[src/rtl/pll_lock_supervisor_if.sv]
// Bundle of supervisor-to-PLL-wrapper signals (clr, raw lock in, reset/status out).
// Latency: wires only; no state.
// Backpressure: none; every signal is a level or a single-cycle pulse.
//
// Ports grouped here:
//   clr         restart/clear pulse into the supervisor
//   pll_lock    raw lock per PLL (asynchronous to clk)
//   pll_rst     active-high reset per PLL
//   pll_locked  qualified lock per PLL
//   all_locked  registered AND of pll_locked
//   pll_fail    sticky failure per PLL
//   lock_evt    one-cycle pulse when pll_locked rises
//   loss_cnt    saturating lock-loss counts, channel i at [i*CNT_W +: CNT_W]
interface pll_lock_supervisor_if #(
   parameter int NUM_PLL = 2,
   parameter int CNT_W   = 8
);
   logic                     clr;
   logic [NUM_PLL-1:0]       pll_lock;
   logic [NUM_PLL-1:0]       pll_rst;
   logic [NUM_PLL-1:0]       pll_locked;
   logic                     all_locked;
   logic [NUM_PLL-1:0]       pll_fail;
   logic [NUM_PLL-1:0]       lock_evt;
   logic [NUM_PLL*CNT_W-1:0] loss_cnt;

   // Supervisor side.
   modport master (
      input  clr,
      input  pll_lock,
      output pll_rst,
      output pll_locked,
      output all_locked,
      output pll_fail,
      output lock_evt,
      output loss_cnt
   );

   // Controller / PLL-wrapper side.
   modport slave (
      output clr,
      output pll_lock,
      input  pll_rst,
      input  pll_locked,
      input  all_locked,
      input  pll_fail,
      input  lock_evt,
      input  loss_cnt
   );
endinterface

[src/rtl/pll_lock_supervisor.sv]
// Per-PLL reset sequencer and lock qualifier with retry, loss counting and failure flag.
// Latency: lock rise -> pll_locked SYNC_STAGES+STABLE_CYCLES+1; lock fall -> drop SYNC_STAGES+1.
// Backpressure: none; outputs are decoded from per-channel state every cycle.
//
// Ports:
//   clk    system clock
//   rst_n  asynchronous active-low reset (all channels back to RST, pll_rst high)
//   bus    pll_lock_supervisor_if.master: clr, pll_lock in; pll_rst, pll_locked,
//          all_locked, pll_fail, lock_evt, loss_cnt out
module pll_lock_supervisor #(
   parameter int NUM_PLL       = 2,
   parameter int SYNC_STAGES   = 2,
   parameter int RST_CYCLES    = 16,
   parameter int LOCK_TIMEOUT  = 4096,
   parameter int STABLE_CYCLES = 64,
   parameter int MAX_RETRY     = 3,
   parameter int AUTO_RELOCK   = 1,
   parameter int CNT_W         = 8
) (
   input  logic                         clk,
   input  logic                         rst_n,
   pll_lock_supervisor_if.master        bus
);

   // ptmr is shared by the RST hold and the STABLE window, so it is sized for the larger.
   localparam int PTMR_MAX = (RST_CYCLES > STABLE_CYCLES) ? RST_CYCLES : STABLE_CYCLES;
   localparam int PTMR_W   = (PTMR_MAX > 1) ? $clog2(PTMR_MAX) : 1;
   localparam int WTMR_W   = (LOCK_TIMEOUT > 1) ? $clog2(LOCK_TIMEOUT) : 1;
   localparam int RETRY_W  = (MAX_RETRY > 1) ? $clog2(MAX_RETRY) : 1;

   localparam logic [PTMR_W-1:0]  RST_LAST    = PTMR_W'(RST_CYCLES - 1);
   localparam logic [PTMR_W-1:0]  STABLE_LAST = PTMR_W'(STABLE_CYCLES - 1);
   localparam logic [WTMR_W-1:0]  WTMR_LAST   = WTMR_W'(LOCK_TIMEOUT - 1);
   // retry_cnt+1 == MAX_RETRY is tested as retry_cnt == MAX_RETRY-1 so the count never overflows.
   localparam logic [RETRY_W-1:0] RETRY_LAST  = RETRY_W'(MAX_RETRY - 1);
   localparam logic [CNT_W-1:0]   LOSS_MAX    = '1;

   typedef enum logic [2:0] {
      ST_RST    = 3'd0,
      ST_WAIT   = 3'd1,
      ST_STABLE = 3'd2,
      ST_LOCKED = 3'd3,
      ST_FAIL   = 3'd4
   } state_e;

   state_e               state_q [NUM_PLL];
   state_e               state_d [NUM_PLL];
   logic [SYNC_STAGES-1:0] sync_q [NUM_PLL];
   logic [SYNC_STAGES-1:0] sync_d [NUM_PLL];
   logic [PTMR_W-1:0]    ptmr_q  [NUM_PLL];
   logic [PTMR_W-1:0]    ptmr_d  [NUM_PLL];
   logic [WTMR_W-1:0]    wtmr_q  [NUM_PLL];
   logic [WTMR_W-1:0]    wtmr_d  [NUM_PLL];
   logic [RETRY_W-1:0]   retry_q [NUM_PLL];
   logic [RETRY_W-1:0]   retry_d [NUM_PLL];
   logic [CNT_W-1:0]     loss_q  [NUM_PLL];
   logic [CNT_W-1:0]     loss_d  [NUM_PLL];
   logic [NUM_PLL-1:0]   lock_evt_q, lock_evt_d;
   logic                 all_locked_q, all_locked_d;

   logic [NUM_PLL-1:0]   lock_s;
   logic [NUM_PLL-1:0]   pll_rst_o, pll_locked_o, pll_fail_o;
   logic [NUM_PLL*CNT_W-1:0] loss_cnt_o;

   always_ff @(posedge clk or negedge rst_n) begin
      if (!rst_n) begin
         for (int i = 0; i < NUM_PLL; i++) begin
            state_q[i] <= ST_RST;
            sync_q[i]  <= '0;
            ptmr_q[i]  <= '0;
            wtmr_q[i]  <= '0;
            retry_q[i] <= '0;
            loss_q[i]  <= '0;
         end
         lock_evt_q   <= '0;
         all_locked_q <= 1'b0;
      end else begin
         for (int i = 0; i < NUM_PLL; i++) begin
            state_q[i] <= state_d[i];
            sync_q[i]  <= sync_d[i];
            ptmr_q[i]  <= ptmr_d[i];
            wtmr_q[i]  <= wtmr_d[i];
            retry_q[i] <= retry_d[i];
            loss_q[i]  <= loss_d[i];
         end
         lock_evt_q   <= lock_evt_d;
         all_locked_q <= all_locked_d;
      end
   end

   // Output decode and synchronised lock taps.
   always_comb begin
      lock_s       = '0;
      pll_rst_o    = '0;
      pll_locked_o = '0;
      pll_fail_o   = '0;
      loss_cnt_o   = '0;
      for (int i = 0; i < NUM_PLL; i++) begin
         lock_s[i]       = sync_q[i][SYNC_STAGES-1];
         pll_rst_o[i]    = (state_q[i] == ST_RST) || (state_q[i] == ST_FAIL);
         pll_locked_o[i] = (state_q[i] == ST_LOCKED);
         pll_fail_o[i]   = (state_q[i] == ST_FAIL);
         loss_cnt_o[i*CNT_W +: CNT_W] = loss_q[i];
      end
   end

   always_comb begin
      all_locked_d = &pll_locked_o;
      lock_evt_d   = '0;
      for (int i = 0; i < NUM_PLL; i++) begin
         state_d[i] = state_q[i];
         sync_d[i]  = {sync_q[i][SYNC_STAGES-2:0], bus.pll_lock[i]};
         ptmr_d[i]  = ptmr_q[i];
         wtmr_d[i]  = wtmr_q[i];
         retry_d[i] = retry_q[i];
         loss_d[i]  = loss_q[i];

         case (state_q[i])
            ST_RST: begin
               if (ptmr_q[i] == RST_LAST) begin
                  state_d[i] = ST_WAIT;
                  ptmr_d[i]  = '0;
                  wtmr_d[i]  = '0;
               end else begin
                  ptmr_d[i] = ptmr_q[i] + 1'b1;
               end
            end
            ST_WAIT, ST_STABLE: begin
               // The window timer runs across WAIT<->STABLE bounces, so a chattering
               // lock still hits the timeout; the timeout beats any lock transition.
               if (wtmr_q[i] == WTMR_LAST) begin
                  if (retry_q[i] == RETRY_LAST) begin
                     state_d[i] = ST_FAIL;
                  end else begin
                     retry_d[i] = retry_q[i] + 1'b1;
                     state_d[i] = ST_RST;
                     ptmr_d[i]  = '0;
                  end
               end else begin
                  wtmr_d[i] = wtmr_q[i] + 1'b1;
                  if (state_q[i] == ST_WAIT) begin
                     if (lock_s[i]) begin
                        state_d[i] = ST_STABLE;
                        ptmr_d[i]  = '0;
                     end
                  end else if (!lock_s[i]) begin
                     state_d[i] = ST_WAIT;
                  end else if (ptmr_q[i] == STABLE_LAST) begin
                     state_d[i] = ST_LOCKED;
                     retry_d[i] = '0;
                  end else begin
                     ptmr_d[i] = ptmr_q[i] + 1'b1;
                  end
               end
            end
            ST_LOCKED: begin
               retry_d[i] = '0;
               if (!lock_s[i]) begin
                  if (loss_q[i] != LOSS_MAX) begin
                     loss_d[i] = loss_q[i] + 1'b1;
                  end
                  state_d[i] = (AUTO_RELOCK != 0) ? ST_RST : ST_FAIL;
                  ptmr_d[i]  = '0;
               end
            end
            ST_FAIL: begin
               state_d[i] = ST_FAIL;
            end
            default: begin
               state_d[i] = ST_RST;
               ptmr_d[i]  = '0;
            end
         endcase

         lock_evt_d[i] = (state_d[i] == ST_LOCKED) && (state_q[i] != ST_LOCKED);

         // clr overrides everything above, including a loss seen in the same cycle.
         if (bus.clr) begin
            state_d[i]    = ST_RST;
            ptmr_d[i]     = '0;
            wtmr_d[i]     = '0;
            retry_d[i]    = '0;
            loss_d[i]     = '0;
            lock_evt_d[i] = 1'b0;
         end
      end
   end

   assign bus.pll_rst    = pll_rst_o;
   assign bus.pll_locked = pll_locked_o;
   assign bus.pll_fail   = pll_fail_o;
   assign bus.loss_cnt   = loss_cnt_o;
   assign bus.lock_evt   = lock_evt_q;
   assign bus.all_locked = all_locked_q;

endmodule

[src/flat_wrapper.sv]
// flat-port wrapper written by rule: the top's interface ports become plain ports
module pll_lock_supervisor_flat 
#(
   parameter int NUM_PLL       = 2,
   parameter int SYNC_STAGES   = 2,
   parameter int RST_CYCLES    = 16,
   parameter int LOCK_TIMEOUT  = 4096,
   parameter int STABLE_CYCLES = 64,
   parameter int MAX_RETRY     = 3,
   parameter int AUTO_RELOCK   = 1,
   parameter int CNT_W         = 8
)
  (clk, rst_n, bus_clr, bus_pll_lock, bus_pll_rst, bus_pll_locked, bus_all_locked, bus_pll_fail, bus_lock_evt, bus_loss_cnt);
  pll_lock_supervisor_if #(.NUM_PLL(NUM_PLL), .CNT_W(CNT_W)) bus_i ();
  input  logic clk;
  input  logic rst_n;
  input wire logic [$bits(bus_i.clr)-1:0] bus_clr;
  input wire logic [$bits(bus_i.pll_lock)-1:0] bus_pll_lock;
  output wire logic [$bits(bus_i.pll_rst)-1:0] bus_pll_rst;
  output wire logic [$bits(bus_i.pll_locked)-1:0] bus_pll_locked;
  output wire logic [$bits(bus_i.all_locked)-1:0] bus_all_locked;
  output wire logic [$bits(bus_i.pll_fail)-1:0] bus_pll_fail;
  output wire logic [$bits(bus_i.lock_evt)-1:0] bus_lock_evt;
  output wire logic [$bits(bus_i.loss_cnt)-1:0] bus_loss_cnt;
  assign bus_i.clr = bus_clr;
  assign bus_i.pll_lock = bus_pll_lock;
  assign bus_pll_rst = bus_i.pll_rst;
  assign bus_pll_locked = bus_i.pll_locked;
  assign bus_all_locked = bus_i.all_locked;
  assign bus_pll_fail = bus_i.pll_fail;
  assign bus_lock_evt = bus_i.lock_evt;
  assign bus_loss_cnt = bus_i.loss_cnt;
  pll_lock_supervisor #(.NUM_PLL(NUM_PLL), .SYNC_STAGES(SYNC_STAGES), .RST_CYCLES(RST_CYCLES), .LOCK_TIMEOUT(LOCK_TIMEOUT), .STABLE_CYCLES(STABLE_CYCLES), .MAX_RETRY(MAX_RETRY), .AUTO_RELOCK(AUTO_RELOCK), .CNT_W(CNT_W)) u_core (.clk(clk), .rst_n(rst_n), .bus(bus_i));
endmodule
[config.mk]
export PLATFORM = asap7
export DESIGN_NAME = pll_lock_supervisor_flat
export DESIGN_NICKNAME = d
export VERILOG_FILES = /design/src/rtl/pll_lock_supervisor_if.sv /design/src/rtl/pll_lock_supervisor.sv /design/src/flat_wrapper.sv
export SDC_FILE = /design/constraint.sdc
export NUM_CORES = 1
export LEC_CHECK = 0
export BUFFER_PORTS_ARGS = -buffer_cell BUFx4_ASAP7_75t_R
export CAP_MARGIN = 30
export CORE_MARGIN = 1.5
export CORE_UTILIZATION = 45
export CORNER = TC
export DETAILED_ROUTE_END_ITERATION = 7
export MAX_ROUTING_LAYER = M5
export PLACE_DENSITY = 0.75
export SYNTH_ARGS = -nofsm -noshare
export SYNTH_HDL_FRONTEND = slang
export SYNTH_SLANG_ARGS = --single-unit
[constraint.sdc]
# times in ps, capacitances in fF
create_clock -name clk -period 478 [get_ports clk]
set_input_delay 47.8 -clock clk [delete_from_list [all_inputs] [get_ports clk]]
set_output_delay 47.8 -clock clk [all_outputs]
set_load 3 [all_outputs]
### Yosys cells after proc, flatten, opt, wreduce, memory -nomap -nowiden

Index checks and enable logic that the tools add are counted.

| operators by class | value |
|---|---|
| reductions and logical operators | 25 |
| mux-type cells | 72 |
| equality and inequality tests | 42 |
| add/subtract/negate cells | 8 |

Operators with widths:

| kind | number |
|---|---|
| $mux 6 | 18 |
| $mux 12 | 6 |
| $mux 8 | 8 |
| $mux 3 | 18 |
| $pmux 12 s2 | 2 |
| $pmux 6 s4 | 2 |
| $add 12x1->12 const B | 2 |
| $eq 12x12->1 const B | 2 |
| $mux 2 | 12 |
| $pmux 3 s4 | 2 |
| $reduce_and 5->1 | 4 |
| $eq 3x2->1 const B | 6 |
| $ne 3x3->1 const B | 6 |
| $add 8x1->8 const B | 2 |
| $ne 4x2->1 const B | 4 |
| $ne 8x8->1 const B | 2 |
| $add 6x1->6 const B | 2 |
| $eq 6x4->1 const B | 2 |
| $eq 6x6->1 const B | 2 |
| $reduce_and 3->1 | 4 |
| $reduce_bool 3->1 | 4 |
| $ne 5x3->1 const B | 2 |
| $ne 2x2->1 const B | 4 |
| $ne 4x3->1 const B | 2 |
| other kinds (14) | 29 |

| storage, ports and cells | value |
|---|---|
| input port bits | 5 |
| output and inout bits | 25 |
| bits in registers | 69 |

### Longest topological paths before layout

Gate-level depths: netlist of the first run.

| logic depth | value |
|---|---|
| word-level depth | 9 |
| depth in mapped cells | 8 |
| mapped depth without buffers | 6 |

### Worst setup path after synthesis of the first run

No wires, ideal clock.

| path | value |
|---|---|
| path kind | register -> register |
| from | reg u_core.wtmr_q[4] (netlist bit) |
| to | reg u_core.ptmr_q[4] (netlist bit) |
| cell stages (with the launch flop) | 8 |
| slack | 132.8 ps |
| arrival time | 316.7 ps |
| period minus slack after synthesis | 345.2 ps |
| setup time | 28.5 ps |
| path through | DFFASRHQNx1 OR5x1 OR5x1 OA33x2 OA21x2 BUFx3 OA21x2 OAI22x1 |

| between the ends | value |
|---|---|
| word-level cells in the longest chain between the ends | 4 |
| elaborated cells between the ends (all ways) | 8 |
| those cells by class | 4 x eq/ne; 3 x mux; 1 x reduce/logical |

RTL lines:

| what | RTL line | RTL |
|---|---|---|
| start, declared | pll_lock_supervisor.sv:52 | `logic [WTMR_W-1:0] wtmr_q [NUM_PLL];` |
| start signal, assigned by index | pll_lock_supervisor.sv:82 | `wtmr_q[i] <= wtmr_d[i];` |
| $eq 12x12->1 * | pll_lock_supervisor.sv:131 | `if (wtmr_q[i] == WTMR_LAST) begin` |
| $mux 6 | pll_lock_supervisor.sv:131 |  |
| $pmux 6 s4 | pll_lock_supervisor.sv:118 | `case (state_q[i])` |
| $mux 6 | pll_lock_supervisor.sv:178 | `if (bus.clr) begin` |
| end signal, assigned by index | pll_lock_supervisor.sv:81 | `ptmr_q[i] <= ptmr_d[i];` |
| end, declared | pll_lock_supervisor.sv:50 | `logic [PTMR_W-1:0] ptmr_q [NUM_PLL];` |

Mark *: on every way between the ends. The rest lies on a longest branch, timed or not.
A chain may end at the register's enable or synchronous reset.

### Final worst setup path of the first run

| path | value |
|---|---|
| from | reg u_core.wtmr_q[4] (netlist bit) |
| to | reg u_core.wtmr_q[9] (netlist bit) |

| between the ends | value |
|---|---|
| word-level cells in the longest chain between the ends | 4 |
| elaborated cells between the ends (all ways) | 7 |
| those cells by class | 1 x add/sub; 2 x eq/ne; 3 x mux; 1 x reduce/logical |

RTL lines:

| what | RTL line | RTL |
|---|---|---|
| $add 12x1->12 | pll_lock_supervisor.sv:140 | `wtmr_d[i] = wtmr_q[i] + 1'b1;` |
| $mux 12 | pll_lock_supervisor.sv:131 |  |
| $pmux 12 s2 | pll_lock_supervisor.sv:118 |  |
| $mux 12 | pll_lock_supervisor.sv:178 |  |

Several ways; a longest one is shown, not always the timed one. The select of a mux whose other input is x is not followed.

==> out/qor.json, run 1 <==
{
  "run_status": "completed",
  "clock_tree.root_cell": "BUFx4_ASAP7_75t_R",
  "report.power.total_mw": 0.2422,
  "num_vias": 4153,
  "fmax_mhz": 2531,
  "fin_worst_hold_slack_ps": 6.437,
  "worst_path_max_delay_cell": "OR5x1_ASAP7_75t_R",
  "ir_drop_mv": 1.034,
  "post_synth_num_cell_types": 33,
  "crit_path_end_kind": "flip-flop",
  "critical_path.max_stage_delay_ps": 90,
  "rr_endpoint": "u_core.wtmr_q[9]$_DFFE_PN0P_",
  "floorplan.initialDensity_pct": 46.64,
  "post-route-drc-count": 0,
  "nets": 522,
  "slew_headroom_pct": 46.68,
  "cp.buffers_inverters": 0,
  "postSynth.asyncResetShare_pct": 100.0,
  "worstHoldPathType": "in2reg",
  "grt_setup_unrepaired": "no",
  "final_layout_size_suffix_gt1_share_pct": 21.46,
  "syn2layout_area_growth_pct": 14.77,
  "maxCapViolations": 0,
  "number_of_instances_in_the_synthesized_netlist": 425,
  "layout.filler_cells": 650,
  "globalRoute.totalOverflow": 0,
  "setup_viol_count_final": 0,
  "port_buffers": 29,
  "routed-wl-m3_um": 524,
  "viasPerCell": 6.876,
  "antennaDiodeCount": 0,
  "timing.critical_path.cells": "OR5x1, OR5x1, AO21x1, NOR3x1, OA21x2, AO21x1",
  "worstPathRequired_ps": 524,
  "clk_latency_ps": 63,
  "setup_ws_ps": 82.93,
  "cp-start-kind": "flip-flop",
  "m4RoutedLength_um": 79,
  "period_needed_ps": 395.1,
  "max_slew.worst_pin.slew_ps": 170.6,
  "static-leakage-power_nw": 49.95,
  "sequential_area_share_after_synthesis_pct": 44.46,
  "clock-skew-final_ps": 4.156,
  "cts_inserted_buffers": 9,
  "syn-mean-instance-area_um2": 0.1384,
  "min_delay_worst_endpoint": "u_core.sync_d[3]$_DFF_PN0_",
  "h-tree-depth": 3,
  "die_height_um": 14.43,
  "floorplan.die_area_um2": 208.3,
  "ctsLongestPathBuffers": 2,
  "place_ws_ps": 87.16,
  "place.detailed.hpwl_um": 743.3,
  "clock_sink_count": 69,
  "worst_r2r_path_depth": 6,
  "postRouteWirelength_um": 1040,
  "cts_tree": "done",
  "min_period_over_period_pct": 82.65,
  "synthesis.yosys.warnings": 1,
  "avgRoutedWirePerCell_um": 1.722,
  "top_signal_layer_used": "M5",
  "slew_viol_final": 0,
  "core_region_area_um2": 126.1,
  "setup-tns-final_ps": 0,
  "design.portCount": 30,
  "yosys_register_bits": 69,
  "number_of_global_route_vias_before_repair": 3915,
  "final_cell_area_um2": 67.52,
  "total_routing_resource_utilization_after_global_routing_pct": 8.279,
  "critical_path.max_fanout": 13,
  "holdCritStartpoint": "bus_pll_lock[0]",
  "cts.clk_slew.worst_paths_ps": 25,
  "grt_first_pass_wirelength_um": 1773,
  "hold-path-cell-count": 2,
  "worstPathArrival_ps": 441,
  "p_per_area_nw_per_um2": 3587,
  "placed_area_um2": 65.70,
  "mappedNetlistArea_um2": 58.83,
  "gp_congestion": 0.5945,
  "die_w_um": 14.43,
  "setup.worst_path.class": "reg2reg",
  "dr.pass1.iters": 3,
  "drtIter0Drc": 80,
  "regToRegSetupSlack_ps": 83,
  "worst_r2r_startpoint": "u_core.wtmr_q[4]$_DFFE_PN0P_",
  "synth_ff_type": "DFFASRHQNx1_ASAP7_75t_R",
  "route.layer.m2.wl_um": 404,
  "rows": 41,
  "pin_count_of_the_biggest_net_entering_global_routing": 70,
  "finalHoldViolCount": 0,
  "final_antenna_net_count": 0,
  "worst_path_dominant_cell_family": "simple AND/OR/NAND/NOR gates"
}
worst max-delay path by stage:
stage	endpoint	from	slack, ps	depth (start not counted)
2_1_floorplan	u_core.ptmr_q[4]$_DFFE_PN0P_	u_core.wtmr_q[4]$_DFFE_PN0P_	133	7
3_3_place_gp	u_core.wtmr_q[5]$_DFFE_PN0P_	u_core.wtmr_q[4]$_DFFE_PN0P_	91	6
3_5_place_dp	u_core.wtmr_q[5]$_DFFE_PN0P_	u_core.wtmr_q[4]$_DFFE_PN0P_	87	6
4_1_cts	u_core.wtmr_q[9]$_DFFE_PN0P_	u_core.wtmr_q[4]$_DFFE_PN0P_	84	6
5_1_grt	u_core.wtmr_q[9]$_DFFE_PN0P_	u_core.wtmr_q[4]$_DFFE_PN0P_	70	6
6_report	u_core.wtmr_q[9]$_DFFE_PN0P_	u_core.wtmr_q[4]$_DFFE_PN0P_	83	6
Yosys cell counts, drive strengths merged (8+ instances only):
| cell type | count | area share (%) |
|---|---|---|
| AND2 | 14 | 2.1 |
| AND3 | 26 | 3.9 |
| AND4 | 8 | 1.4 |
| AO21 | 29 | 4.3 |
| AOI21 | 8 | 1.6 |
| BUF | 19 | 2.6 |
| DFFASRHQN | 69 | 44 |
| INV | 57 | 4.2 |
| NAND2 | 34 | 5.2 |
| NOR2 | 23 | 3.4 |
| OA21 | 23 | 4.0 |
| OAI21 | 18 | 3.6 |
| OR2 | 10 | 1.5 |
| OR3 | 28 | 4.2 |
| OR4 | 12 | 2.1 |
| OR5 | 8 | 1.6 |
sequential cells by signal (all words and copies together) (netlist names):
signal,count
u_core.state_q,6
u_core.bus.all_locked,1
u_core.bus.lock_evt,2
u_core.wtmr_q,24
u_core.ptmr_q,12
u_core.lock_s,2
u_core.bus.loss_cnt,16
u_core.sync_d,2
u_core.retry_q,4
cell type report:
type / count / area, um^2 / share of cell area, %
Tap cell: 82 / 2.391 / 3.541
Multi-Input combinational cell: 279 / 28.59 / 42.35
Timing Repair Buffer: 32 / 3.193 / 4.729
Clock inverter: 6 / 0.5540 / 0.8206
Inverter: 57 / 2.493 / 3.693
Clock buffer: 10 / 1.123 / 1.663
Tie cell: 69 / 3.018 / 4.470
Sequential cell: 69 / 26.16 / 38.74
timing repair:
action / 4_1_cts / 5_1_grt
setup endpoints to repair: 0 / 0
hold buffers: 2 / 0
setup buffers: 0 / 0
gates resized for setup: 0 / 0
endpoints found under the hold margin: 2 / 0
layout by cell type, fill, tap and decap left out, types with 2 or more instances in the layout:
cell type / n
DFFASRHQNx1_ASAP7_75t_R: 69
TIEHIx1_ASAP7_75t_R: 69
INVx1_ASAP7_75t_R: 57
BUFx4_ASAP7_75t_R: 38
NAND2x1_ASAP7_75t_R: 33
AO21x1_ASAP7_75t_R: 29
OR3x1_ASAP7_75t_R: 28
AND3x1_ASAP7_75t_R: 26
NOR2x1_ASAP7_75t_R: 23
OA21x2_ASAP7_75t_R: 23
OAI21x1_ASAP7_75t_R: 18
AND2x2_ASAP7_75t_R: 14
OR4x1_ASAP7_75t_R: 12
OR2x2_ASAP7_75t_R: 10
OR5x1_ASAP7_75t_R: 8
AND4x1_ASAP7_75t_R: 8
AOI21x1_ASAP7_75t_R: 8
OAI22x1_ASAP7_75t_R: 7
XNOR2x2_ASAP7_75t_R: 5
OA211x2_ASAP7_75t_R: 4
AND5x1_ASAP7_75t_R: 4
XOR2x2_ASAP7_75t_R: 3
NOR3x1_ASAP7_75t_R: 3
AO32x1_ASAP7_75t_R: 3
INVx4_ASAP7_75t_R: 3
AOI211x1_ASAP7_75t_R: 2
AOI221x1_ASAP7_75t_R: 2
AO211x2_ASAP7_75t_R: 2
BUFx2_ASAP7_75t_R: 2
where the power goes:
group | switching [mW] | internal [mW] | leakage, nW
logic | 0.0154 | 0.00712 | 38.0
clock network | 0.0676 | 0.0492 | 2.05
registers | 0.00370 | 0.0991 | 9.94
worst register-to-register path: stages, from the launching register on:
cell,delay (ps)
DFFASRHQNx1_ASAP7_75t_R,72
OR5x1_ASAP7_75t_R,68
OR5x1_ASAP7_75t_R,90
AO21x1_ASAP7_75t_R,42
NOR3x1_ASAP7_75t_R,50
OA21x2_ASAP7_75t_R,40
AO21x1_ASAP7_75t_R,16
metrics by stage:
step | util [%] | std cells
after detailed placement | 52.09 | 586
final | 53.53 | 604
after CTS | 53.53 | 604
after global routing | 53.53 | 604
after global placement | 52.09 | 586
after floorplan | - | 493
routing by layer:
layer  vias up  GRT usage (%)
M1        1579              -
M2        2341          14.42
M3         207          12.64
M4          26          1.634
M5           0          2.415
M6           0              -
M7           -              -
logic make-up (layout without fill, tap and decap cells):
| group | Yosys count | in the layout | synth area share [%] |
|---|---|---|---|
| buffers and inverters | 76 | 105 | 6.865 |
| AOI/OAI and AO/OA | 100 | 100 | 19.31 |
| and+or+nand+nor | 171 | 171 | 27.11 |
| other | 1 | 69 | 0.07435 |
| xor gates and xnor gates | 8 | 8 | 2.181 |
| DFF | 69 | 69 | 44.46 |
Power figures use the tool's default switching activity.
==> run 2: changes to the inputs <==
--- a/config.mk
+++ b/config.mk
@@ -5,6 +5,7 @@
 export SDC_FILE = /design/constraint.sdc
 export NUM_CORES = 1
 export LEC_CHECK = 0
+export ABC_AREA = 1
 export BUFFER_PORTS_ARGS = -buffer_cell BUFx4_ASAP7_75t_R
 export CAP_MARGIN = 30
 export CORE_MARGIN = 1.5
@@ -12,7 +13,7 @@
 export CORNER = TC
 export DETAILED_ROUTE_END_ITERATION = 7
 export MAX_ROUTING_LAYER = M5
-export PLACE_DENSITY = 0.75
+export PLACE_DENSITY = 0.77
 export SYNTH_ARGS = -nofsm -noshare
 export SYNTH_HDL_FRONTEND = slang
 export SYNTH_SLANG_ARGS = --single-unit
==> constraint.sdc (replaced) <==
# times in ps, capacitances in fF
create_clock -name clk -period 330 [get_ports clk]
set_input_delay 33 -clock clk [delete_from_list [all_inputs] [get_ports clk]]
set_output_delay 33 -clock clk [all_outputs]
set_load 3 [all_outputs]
==> run 2 against run 1 <==
Compared with the run above: wire length rose by 9.5%; sequential power rose by 47%; global-route usage rose by 0.10 points; largest power group unchanged; first-iteration DRC count fell by 8.8%; clock power rose by 67%; clock skew rose by 0.40 ps.
==> out/qor.json, run 2 <==
{
  "run_status": "completed",
  "setup_ws_ps": 14.82,
  "finalHoldViolCount": 0,
  "fmax_mhz": 3173,
  "gp_congestion": 0.5786,
  "clock-skew-final_ps": 4.560,
  "clk_latency_ps": 65,
  "final_layout_size_suffix_gt1_share_pct": 22.98,
  "die_height_um": 15.24,
  "period_needed_ps": 315.2,
  "max_slew.worst_pin.slew_ps": 178.0,
  "p_per_area_nw_per_um2": 4944,
  "min_period_over_period_pct": 95.51,
  "worstHoldPathType": "in2async",
  "worst_r2r_startpoint": "u_core.state_q[0]$_DFF_PN0_",
  "largest_register_ff_count": 24,
  "setup-tns-final_ps": 0,
  "cts_tree": "done",
  "total_routing_resource_utilization_after_global_routing_pct": 8.382,
  "antennaDiodeCount": 0,
  "seqPwrFrac_pct": 38.6,
  "place.detailed.hpwl_um": 869.7,
  "postRouteWirelength_um": 1139,
  "worstPathRequired_ps": 376,
  "ctsLongestPathBuffers": 2,
  "critPathLaunch": "u_core.state_q[0]$_DFF_PN0_",
  "final_common_cell": "INVx1_ASAP7_75t_R",
  "pwr-share-comb_pct": 11.4,
  "maxCapViolations": 0,
  "cts.clk_slew.worst_paths_ps": 21,
  "number_of_global_route_vias_before_repair": 4307,
  "worstPathArrival_ps": 361,
  "layout_common_cells": "INVx1_ASAP7_75t_R (82), DFFASRHQNx1_ASAP7_75t_R (69), TIEHIx1_ASAP7_75t_R (69)",
  "post-route-drc-count": 0,
  "die_w_um": 15.24,
  "slew_headroom_pct": 44.37,
  "switching_share_pct": 31.66,
  "synth_largest_area_cell": "DFFASRHQNx1_ASAP7_75t_R",
  "sequential_area_share_after_synthesis_pct": 38.81,
  "port_buffers": 29,
  "grt_setup_unrepaired": "no",
  "globalRoute.totalOverflow": 0,
  "floorplan.die_area_um2": 232.2,
  "setup.worst_path.class": "reg2reg",
  "mappedNetlistArea_um2": 67.39,
  "synth_ff_type": "DFFASRHQNx1_ASAP7_75t_R",
  "viasPerCell": 6.358,
  "postSynth.asyncResetShare_pct": 100.0,
  "yosys_register_bits": 69,
  "place_ws_ps": 13.35,
  "syn-mean-instance-area_um2": 0.1372,
  "power_frac_clock_pct": 50.0,
  "synthesis.yosys.warnings": 1,
  "critical_path.max_stage_delay_ps": 77,
  "most_repeated_cell_in_the_gate_level_netlist_after_synthesis": "INVx1_ASAP7_75t_R",
  "final_antenna_net_count": 0,
  "setup_viol_count_final": 0,
  "ir_drop_mv": 1.675,
  "design.portCount": 30,
  "clock_tree.root_cell": "BUFx4_ASAP7_75t_R",
  "nets": 618,
  "critical_path.max_fanout": 9,
  "grt_first_pass_wirelength_um": 1971,
  "netlist_top_cells_count": "INVx1_ASAP7_75t_R (82), DFFASRHQNx1_ASAP7_75t_R (69), NOR2x1_ASAP7_75t_R (57), OAI21x1_ASAP7_75t_R (51), NAND2x1_ASAP7_75t_R (48)",
  "worst_r2r_path_depth": 8,
  "power.switching_mw": 0.1235,
  "cp-start-kind": "flip-flop",
  "timing.critical_path.cells": "AND2x4, NOR2x1, NAND2x2, AOI21x1, NAND2x1, AOI21x1, NOR3x1, NOR2x1",
  "h-tree-depth": 3,
  "post_synth_num_cell_types": 36,
  "post-cts-setup-buffers": 0,
  "pin_count_of_the_biggest_net_entering_global_routing": 70,
  "synth_comb_area_leader": "simple AND/OR/NAND/NOR gates",
  "rows": 44,
  "floorplan.initialDensity_pct": 46.48,
  "synth_top_cells_by_area": "DFFASRHQNx1_ASAP7_75t_R (39%), OAI21x1_ASAP7_75t_R (8.8%), NOR2x1_ASAP7_75t_R (7.4%)",
  "dr.pass1.iters": 4,
  "ctsResizeCount": 0,
  "avgRoutedWirePerCell_um": 1.613,
  "power_report.internal_total_mw": 0.2666,
  "number_of_instances_in_the_synthesized_netlist": 491,
  "worst_path_max_delay_cell": "DFFASRHQNx1_ASAP7_75t_R",
  "register_name_with_the_most_flops": "u_core.wtmr_q",
  "crit_path_end_kind": "flip-flop",
  "core_region_area_um2": 145.0,
  "drtIter0Drc": 73,
  "num_vias": 4489,
  "yosys.area_share.simple_pct": 26.40,
  "post_synth_xor_area_fraction_pct": 5.712,
  "syn2layout_area_growth_pct": 17.11,
  "synth-compound-area-share_pct": 21.72,
  "slew_viol_final": 0,
  "cts_inserted_buffers": 9,
  "synth_top_cell_area_share_pct": 38.81,
  "static-leakage-power_nw": 59.92,
  "clock_sink_count": 69,
  "synth_fa_ha_area_share_pct": 0
}
[run 2: cell types whose count changed in the layout (fill, tap and decap cells not counted), moves of 16 or more]
cell                 change
NOR2x1_ASAP7_75t_R      +34
OAI21x1_ASAP7_75t_R     +33
AOI21x1_ASAP7_75t_R     +26
OR3x1_ASAP7_75t_R       -26
INVx1_ASAP7_75t_R       +25
AO21x1_ASAP7_75t_R      -17
XOR2x2_ASAP7_75t_R      +16
[run 2: final cells by class]
class | instances | area [um^2]
Clock buffer | 15 | 1.881
Clock inverter | 1 | 0.08748
Fill cell | 717 | 66.06
Inverter | 88 | 3.995
Multi-Input combinational cell | 324 | 36.28
Sequential cell | 69 | 26.16
Tap cell | 88 | 2.566
Tie cell | 69 | 3.018
Timing Repair Buffer | 52 | 4.943
[run 2: critical path, delay by kind of cell (launching register included)]
kind	cells	cell delay [ps]
flops	1	77
compound gates	2	81
simple gates	6	137
[run 2: per-stage QoR]
stage / util (%) / hold slack [ps] / total power, mW / cell area [um^2] / instances
global placement: 52.78 / 45.76 / 0.1976 / 76.52 / 684
detailed placement: 52.78 / 45.67 / 0.1983 / 76.52 / 684
finish: 54.43 / 8.406 / 0.3902 / 78.92 / 706
CTS: 54.43 / 6.705 / 0.3938 / 78.92 / 706
floorplan: - / 11.84 / 0.1890 / 70.36 / 559
global route: 54.43 / 4.058 / 0.4051 / 78.92 / 706
[run 2: power groups by stage]
stage	registers, mW	clock network [mW]	logic [mW]
4_1_cts	0.151	0.199	0.0445
3_3_place_gp	0.155	0	0.0426
3_5_place_dp	0.155	0	0.0431
6_report	0.151	0.195	0.0446
5_1_grt	0.151	0.207	0.0474
2_1_floorplan	0.155	0	0.0343
[run 2: worst paths after layout]
check	to	slack, ps
min in group clk	u_core.sync_d[3]$_DFF_PN0_	9
setup reg to reg	u_core.retry_q[0]$_DFFE_PN0P_	15
max in group asynchronous	u_core.lock_s[0]$_DFF_PN0_	272
hold / removal	u_core.ptmr_q[3]$_DFFE_PN0P_	8
setup / recovery	u_core.retry_q[0]$_DFFE_PN0P_	15
hold reg to reg	u_core.lock_s[1]$_DFF_PN0_	45
[run 2: repair_timing]
| item | 4_1_cts | 5_1_grt |
|---|---|---|
| hold buffers | 6 | 0 |
| endpoints found under the setup margin | 0 | 0 |
| endpoints found under the hold margin | 7 | 0 |
[run 2: kinds of logic after synthesis]
group | after synthesis
simple gates | 174
compound gates | 126
buf+inv | 97
flops | 69
xor+xnor | 24
other cells | 1
[run 2: layer usage]
layer	wire length [um]	vias to the layer above	part of all wire, %	track usage, %
M7	0	-	0	-
M6	0	0	0	-
M5	21	0	1.8	1.524
M4	99	20	8.7	2.429
M3	583	228	51	13.10
M2	434	2496	38	14.30
M1	-	1745	-	-
==> run 3: changes to the inputs <==
--- a/config.mk
+++ b/config.mk
@@ -8,12 +8,14 @@
 export ABC_AREA = 1
 export BUFFER_PORTS_ARGS = -buffer_cell BUFx4_ASAP7_75t_R
 export CAP_MARGIN = 30
+export CELL_PAD_IN_SITES_DETAIL_PLACEMENT = 0
+export CELL_PAD_IN_SITES_GLOBAL_PLACEMENT = 1
 export CORE_MARGIN = 1.5
 export CORE_UTILIZATION = 45
 export CORNER = TC
 export DETAILED_ROUTE_END_ITERATION = 7
 export MAX_ROUTING_LAYER = M5
-export PLACE_DENSITY = 0.77
+export PLACE_DENSITY = 0.89
 export SYNTH_ARGS = -nofsm -noshare
 export SYNTH_HDL_FRONTEND = slang
 export SYNTH_SLANG_ARGS = --single-unit
==> run 3 against run 2 <==
Compared with the run above: sequential power barely moved; hold slack worse by 1.0 ps; maximum frequency rose by 0.36%; count of clock-buffer cells in the layout fell by 3; power down 4.1%; flip-flop and latch count unchanged; cell count up 0.85%; clock skew down 0.72 ps; utilization increased by 0.23 points; setup slack improved by 1.1 ps; combinational power decreased by 3%; critical path type unchanged; critical endpoint is now u_core.ptmr_q[10]$_DFFE_PN0P_.
==> out/qor.json, run 3 (same netlist as run 2, synthesis figures left out) <==
{
  "run_status": "completed",
  "floorplan.initialDensity_pct": 46.48,
  "worstHoldPathType": "in2async",
  "nets": 624,
  "final_antenna_net_count": 0,
  "report.power.total_mw": 0.3743,
  "setup_viol_count_final": 0,
  "syn2layout_area_growth_pct": 17.61,
  "postRouteWirelength_um": 1119,
  "fin_worst_hold_slack_ps": 7.357,
  "antennaDiodeCount": 0,
  "die_w_um": 15.24,
  "post-cts-setup-buffers": 0,
  "viasPerCell": 6.198,
  "ctsLongestPathBuffers": 2,
  "clock_tree.root_cell": "BUFx4_ASAP7_75t_R",
  "place.detailed.hpwl_um": 868.7,
  "num_vias": 4413,
  "port_buffers": 29,
  "finalHoldViolCount": 0,
  "setup.worst_path.class": "reg2reg",
  "ir_drop_mv": 1.821,
  "static-leakage-power_nw": 60.97,
  "gp_congestion": 0.5788,
  "slew_viol_final": 0,
  "grt_first_pass_wirelength_um": 1950,
  "layout_common_cells": "INVx1_ASAP7_75t_R (82), DFFASRHQNx1_ASAP7_75t_R (69), TIEHIx1_ASAP7_75t_R (69)",
  "globalRoute.totalOverflow": 0,
  "m4RoutedLength_um": 78,
  "cts.clk_slew.worst_paths_ps": 24,
  "grt_setup_unrepaired": "no",
  "drtIter0Drc": 124,
  "min_period_over_period_pct": 95.17,
  "total_routing_resource_utilization_after_global_routing_pct": 8.278,
  "maxCapViolations": 0,
  "worstPathRequired_ps": 376,
  "p_per_area_nw_per_um2": 4722,
  "slew_headroom_pct": 46.49,
  "crit_path_end_kind": "flip-flop",
  "finish.cell_count_without_fillers": 712,
  "route.layer.m2.wl_um": 426,
  "final_layout_size_suffix_gt1_share_pct": 23.72,
  "number_of_global_route_vias_before_repair": 4341,
  "h-tree-depth": 3,
  "design.portCount": 30,
  "critical_path.max_fanout": 6,
  "dr.pass1.iters": 2,
  "core_region_area_um2": 145.0,
  "clock_sink_count": 69,
  "register_name_with_the_most_flops": "u_core.wtmr_q",
  "setup-tns-final_ps": 0,
  "placed_cells_incl_taps": 691,
  "cts_tree": "done",
  "cts_inserted_buffers": 9,
  "cp-start-kind": "flip-flop",
  "post-route-drc-count": 0,
  "worstPathArrival_ps": 360,
  "final_common_cell": "INVx1_ASAP7_75t_R",
  "clock-skew-final_ps": 3.840,
  "rows": 44,
  "floorplan.die_area_um2": 232.2,
  "die_height_um": 15.24,
  "largest_register_ff_count": 24,
  "fmax_mhz": 3184,
  "pin_count_of_the_biggest_net_entering_global_routing": 70,
  "routed-wl-m3_um": 586,
  "avgRoutedWirePerCell_um": 1.572,
  "period_needed_ps": 314.1,
  "clk_latency_ps": 63,
  "max_slew.worst_pin.slew_ps": 171.2
}
[run 3: cell type report]
type | instances | area, um^2
Tie cell | 69 | 3.018
Fill cell | 785 | 65.73
Multi-Input combinational cell | 324 | 36.28
Clock inverter | 4 | 0.3499
Inverter | 88 | 3.995
Sequential cell | 69 | 26.16
Clock buffer | 12 | 1.473
Timing Repair Buffer | 58 | 5.424
Tap cell | 88 | 2.566
[run 3: through the flow]
step / utilization, % / instance area [um^2] / worst slack [ps]
after floorplan: - / 70.36 / 29.18
after global placement: 53.16 / 77.07 / 20.22
after detailed placement: 53.16 / 77.07 / 14.25
after CTS: 54.67 / 79.26 / 15.07
after global routing: 54.67 / 79.26 / 1.686
final: 54.67 / 79.26 / 15.94
[run 3: worst paths after layout]
kind | depth (start not counted) | slack (ps) | start | to
worst max-delay path | 8 | 16 | u_core.wtmr_q[13]$_DFFE_PN0P_ | u_core.ptmr_q[10]$_DFFE_PN0P_
worst min-delay path | 2 | 7 | rst_n | u_core.ptmr_q[1]$_DFFE_PN0P_
worst max register to register | 8 | 16 | u_core.wtmr_q[13]$_DFFE_PN0P_ | u_core.ptmr_q[10]$_DFFE_PN0P_
worst min register to register | 1 | 44 | u_core.sync_d[3]$_DFF_PN0_ | u_core.lock_s[0]$_DFF_PN0_
max in group asynchronous | 2 | 273 | rst_n | u_core.ptmr_q[10]$_DFFE_PN0P_
min in group clk | 2 | 9 | bus_clr | u_core.bus.loss_cnt[15]$_DFFE_PN0P_
[run 3: repair_timing]
action,CTS,global route
hold buffers,5,0
gates resized for setup,0,0
hold endpoints to repair,4,0
[run 3: layer usage]
metal	global-route usage [%]	vias up	share of wire [%]
M1	-	1757	-
M2	13.51	2465	38
M3	13.37	168	52
M4	2.377	23	7.0
M5	1.613	0	2.5
M6	-	0	0
M7	-	-	0
[run 3: worst max-delay path: stages, from the launching register on]
cell	delay (ps)
DFFASRHQNx1_ASAP7_75t_R	78
NOR2x2_ASAP7_75t_R	28
NAND3x2_ASAP7_75t_R	31
NOR2x2_ASAP7_75t_R	31
NAND3x2_ASAP7_75t_R	20
AOI21x1_ASAP7_75t_R	25
AOI21x1_ASAP7_75t_R	47
NAND2x1_ASAP7_75t_R	19
NAND2x1_ASAP7_75t_R	14
[run 3: power by group]
group          internal [mW]  switching, mW
Sequential             0.146        0.00499
Clock                 0.0877         0.0926
Combinational         0.0137         0.0296
Total                  0.247          0.127
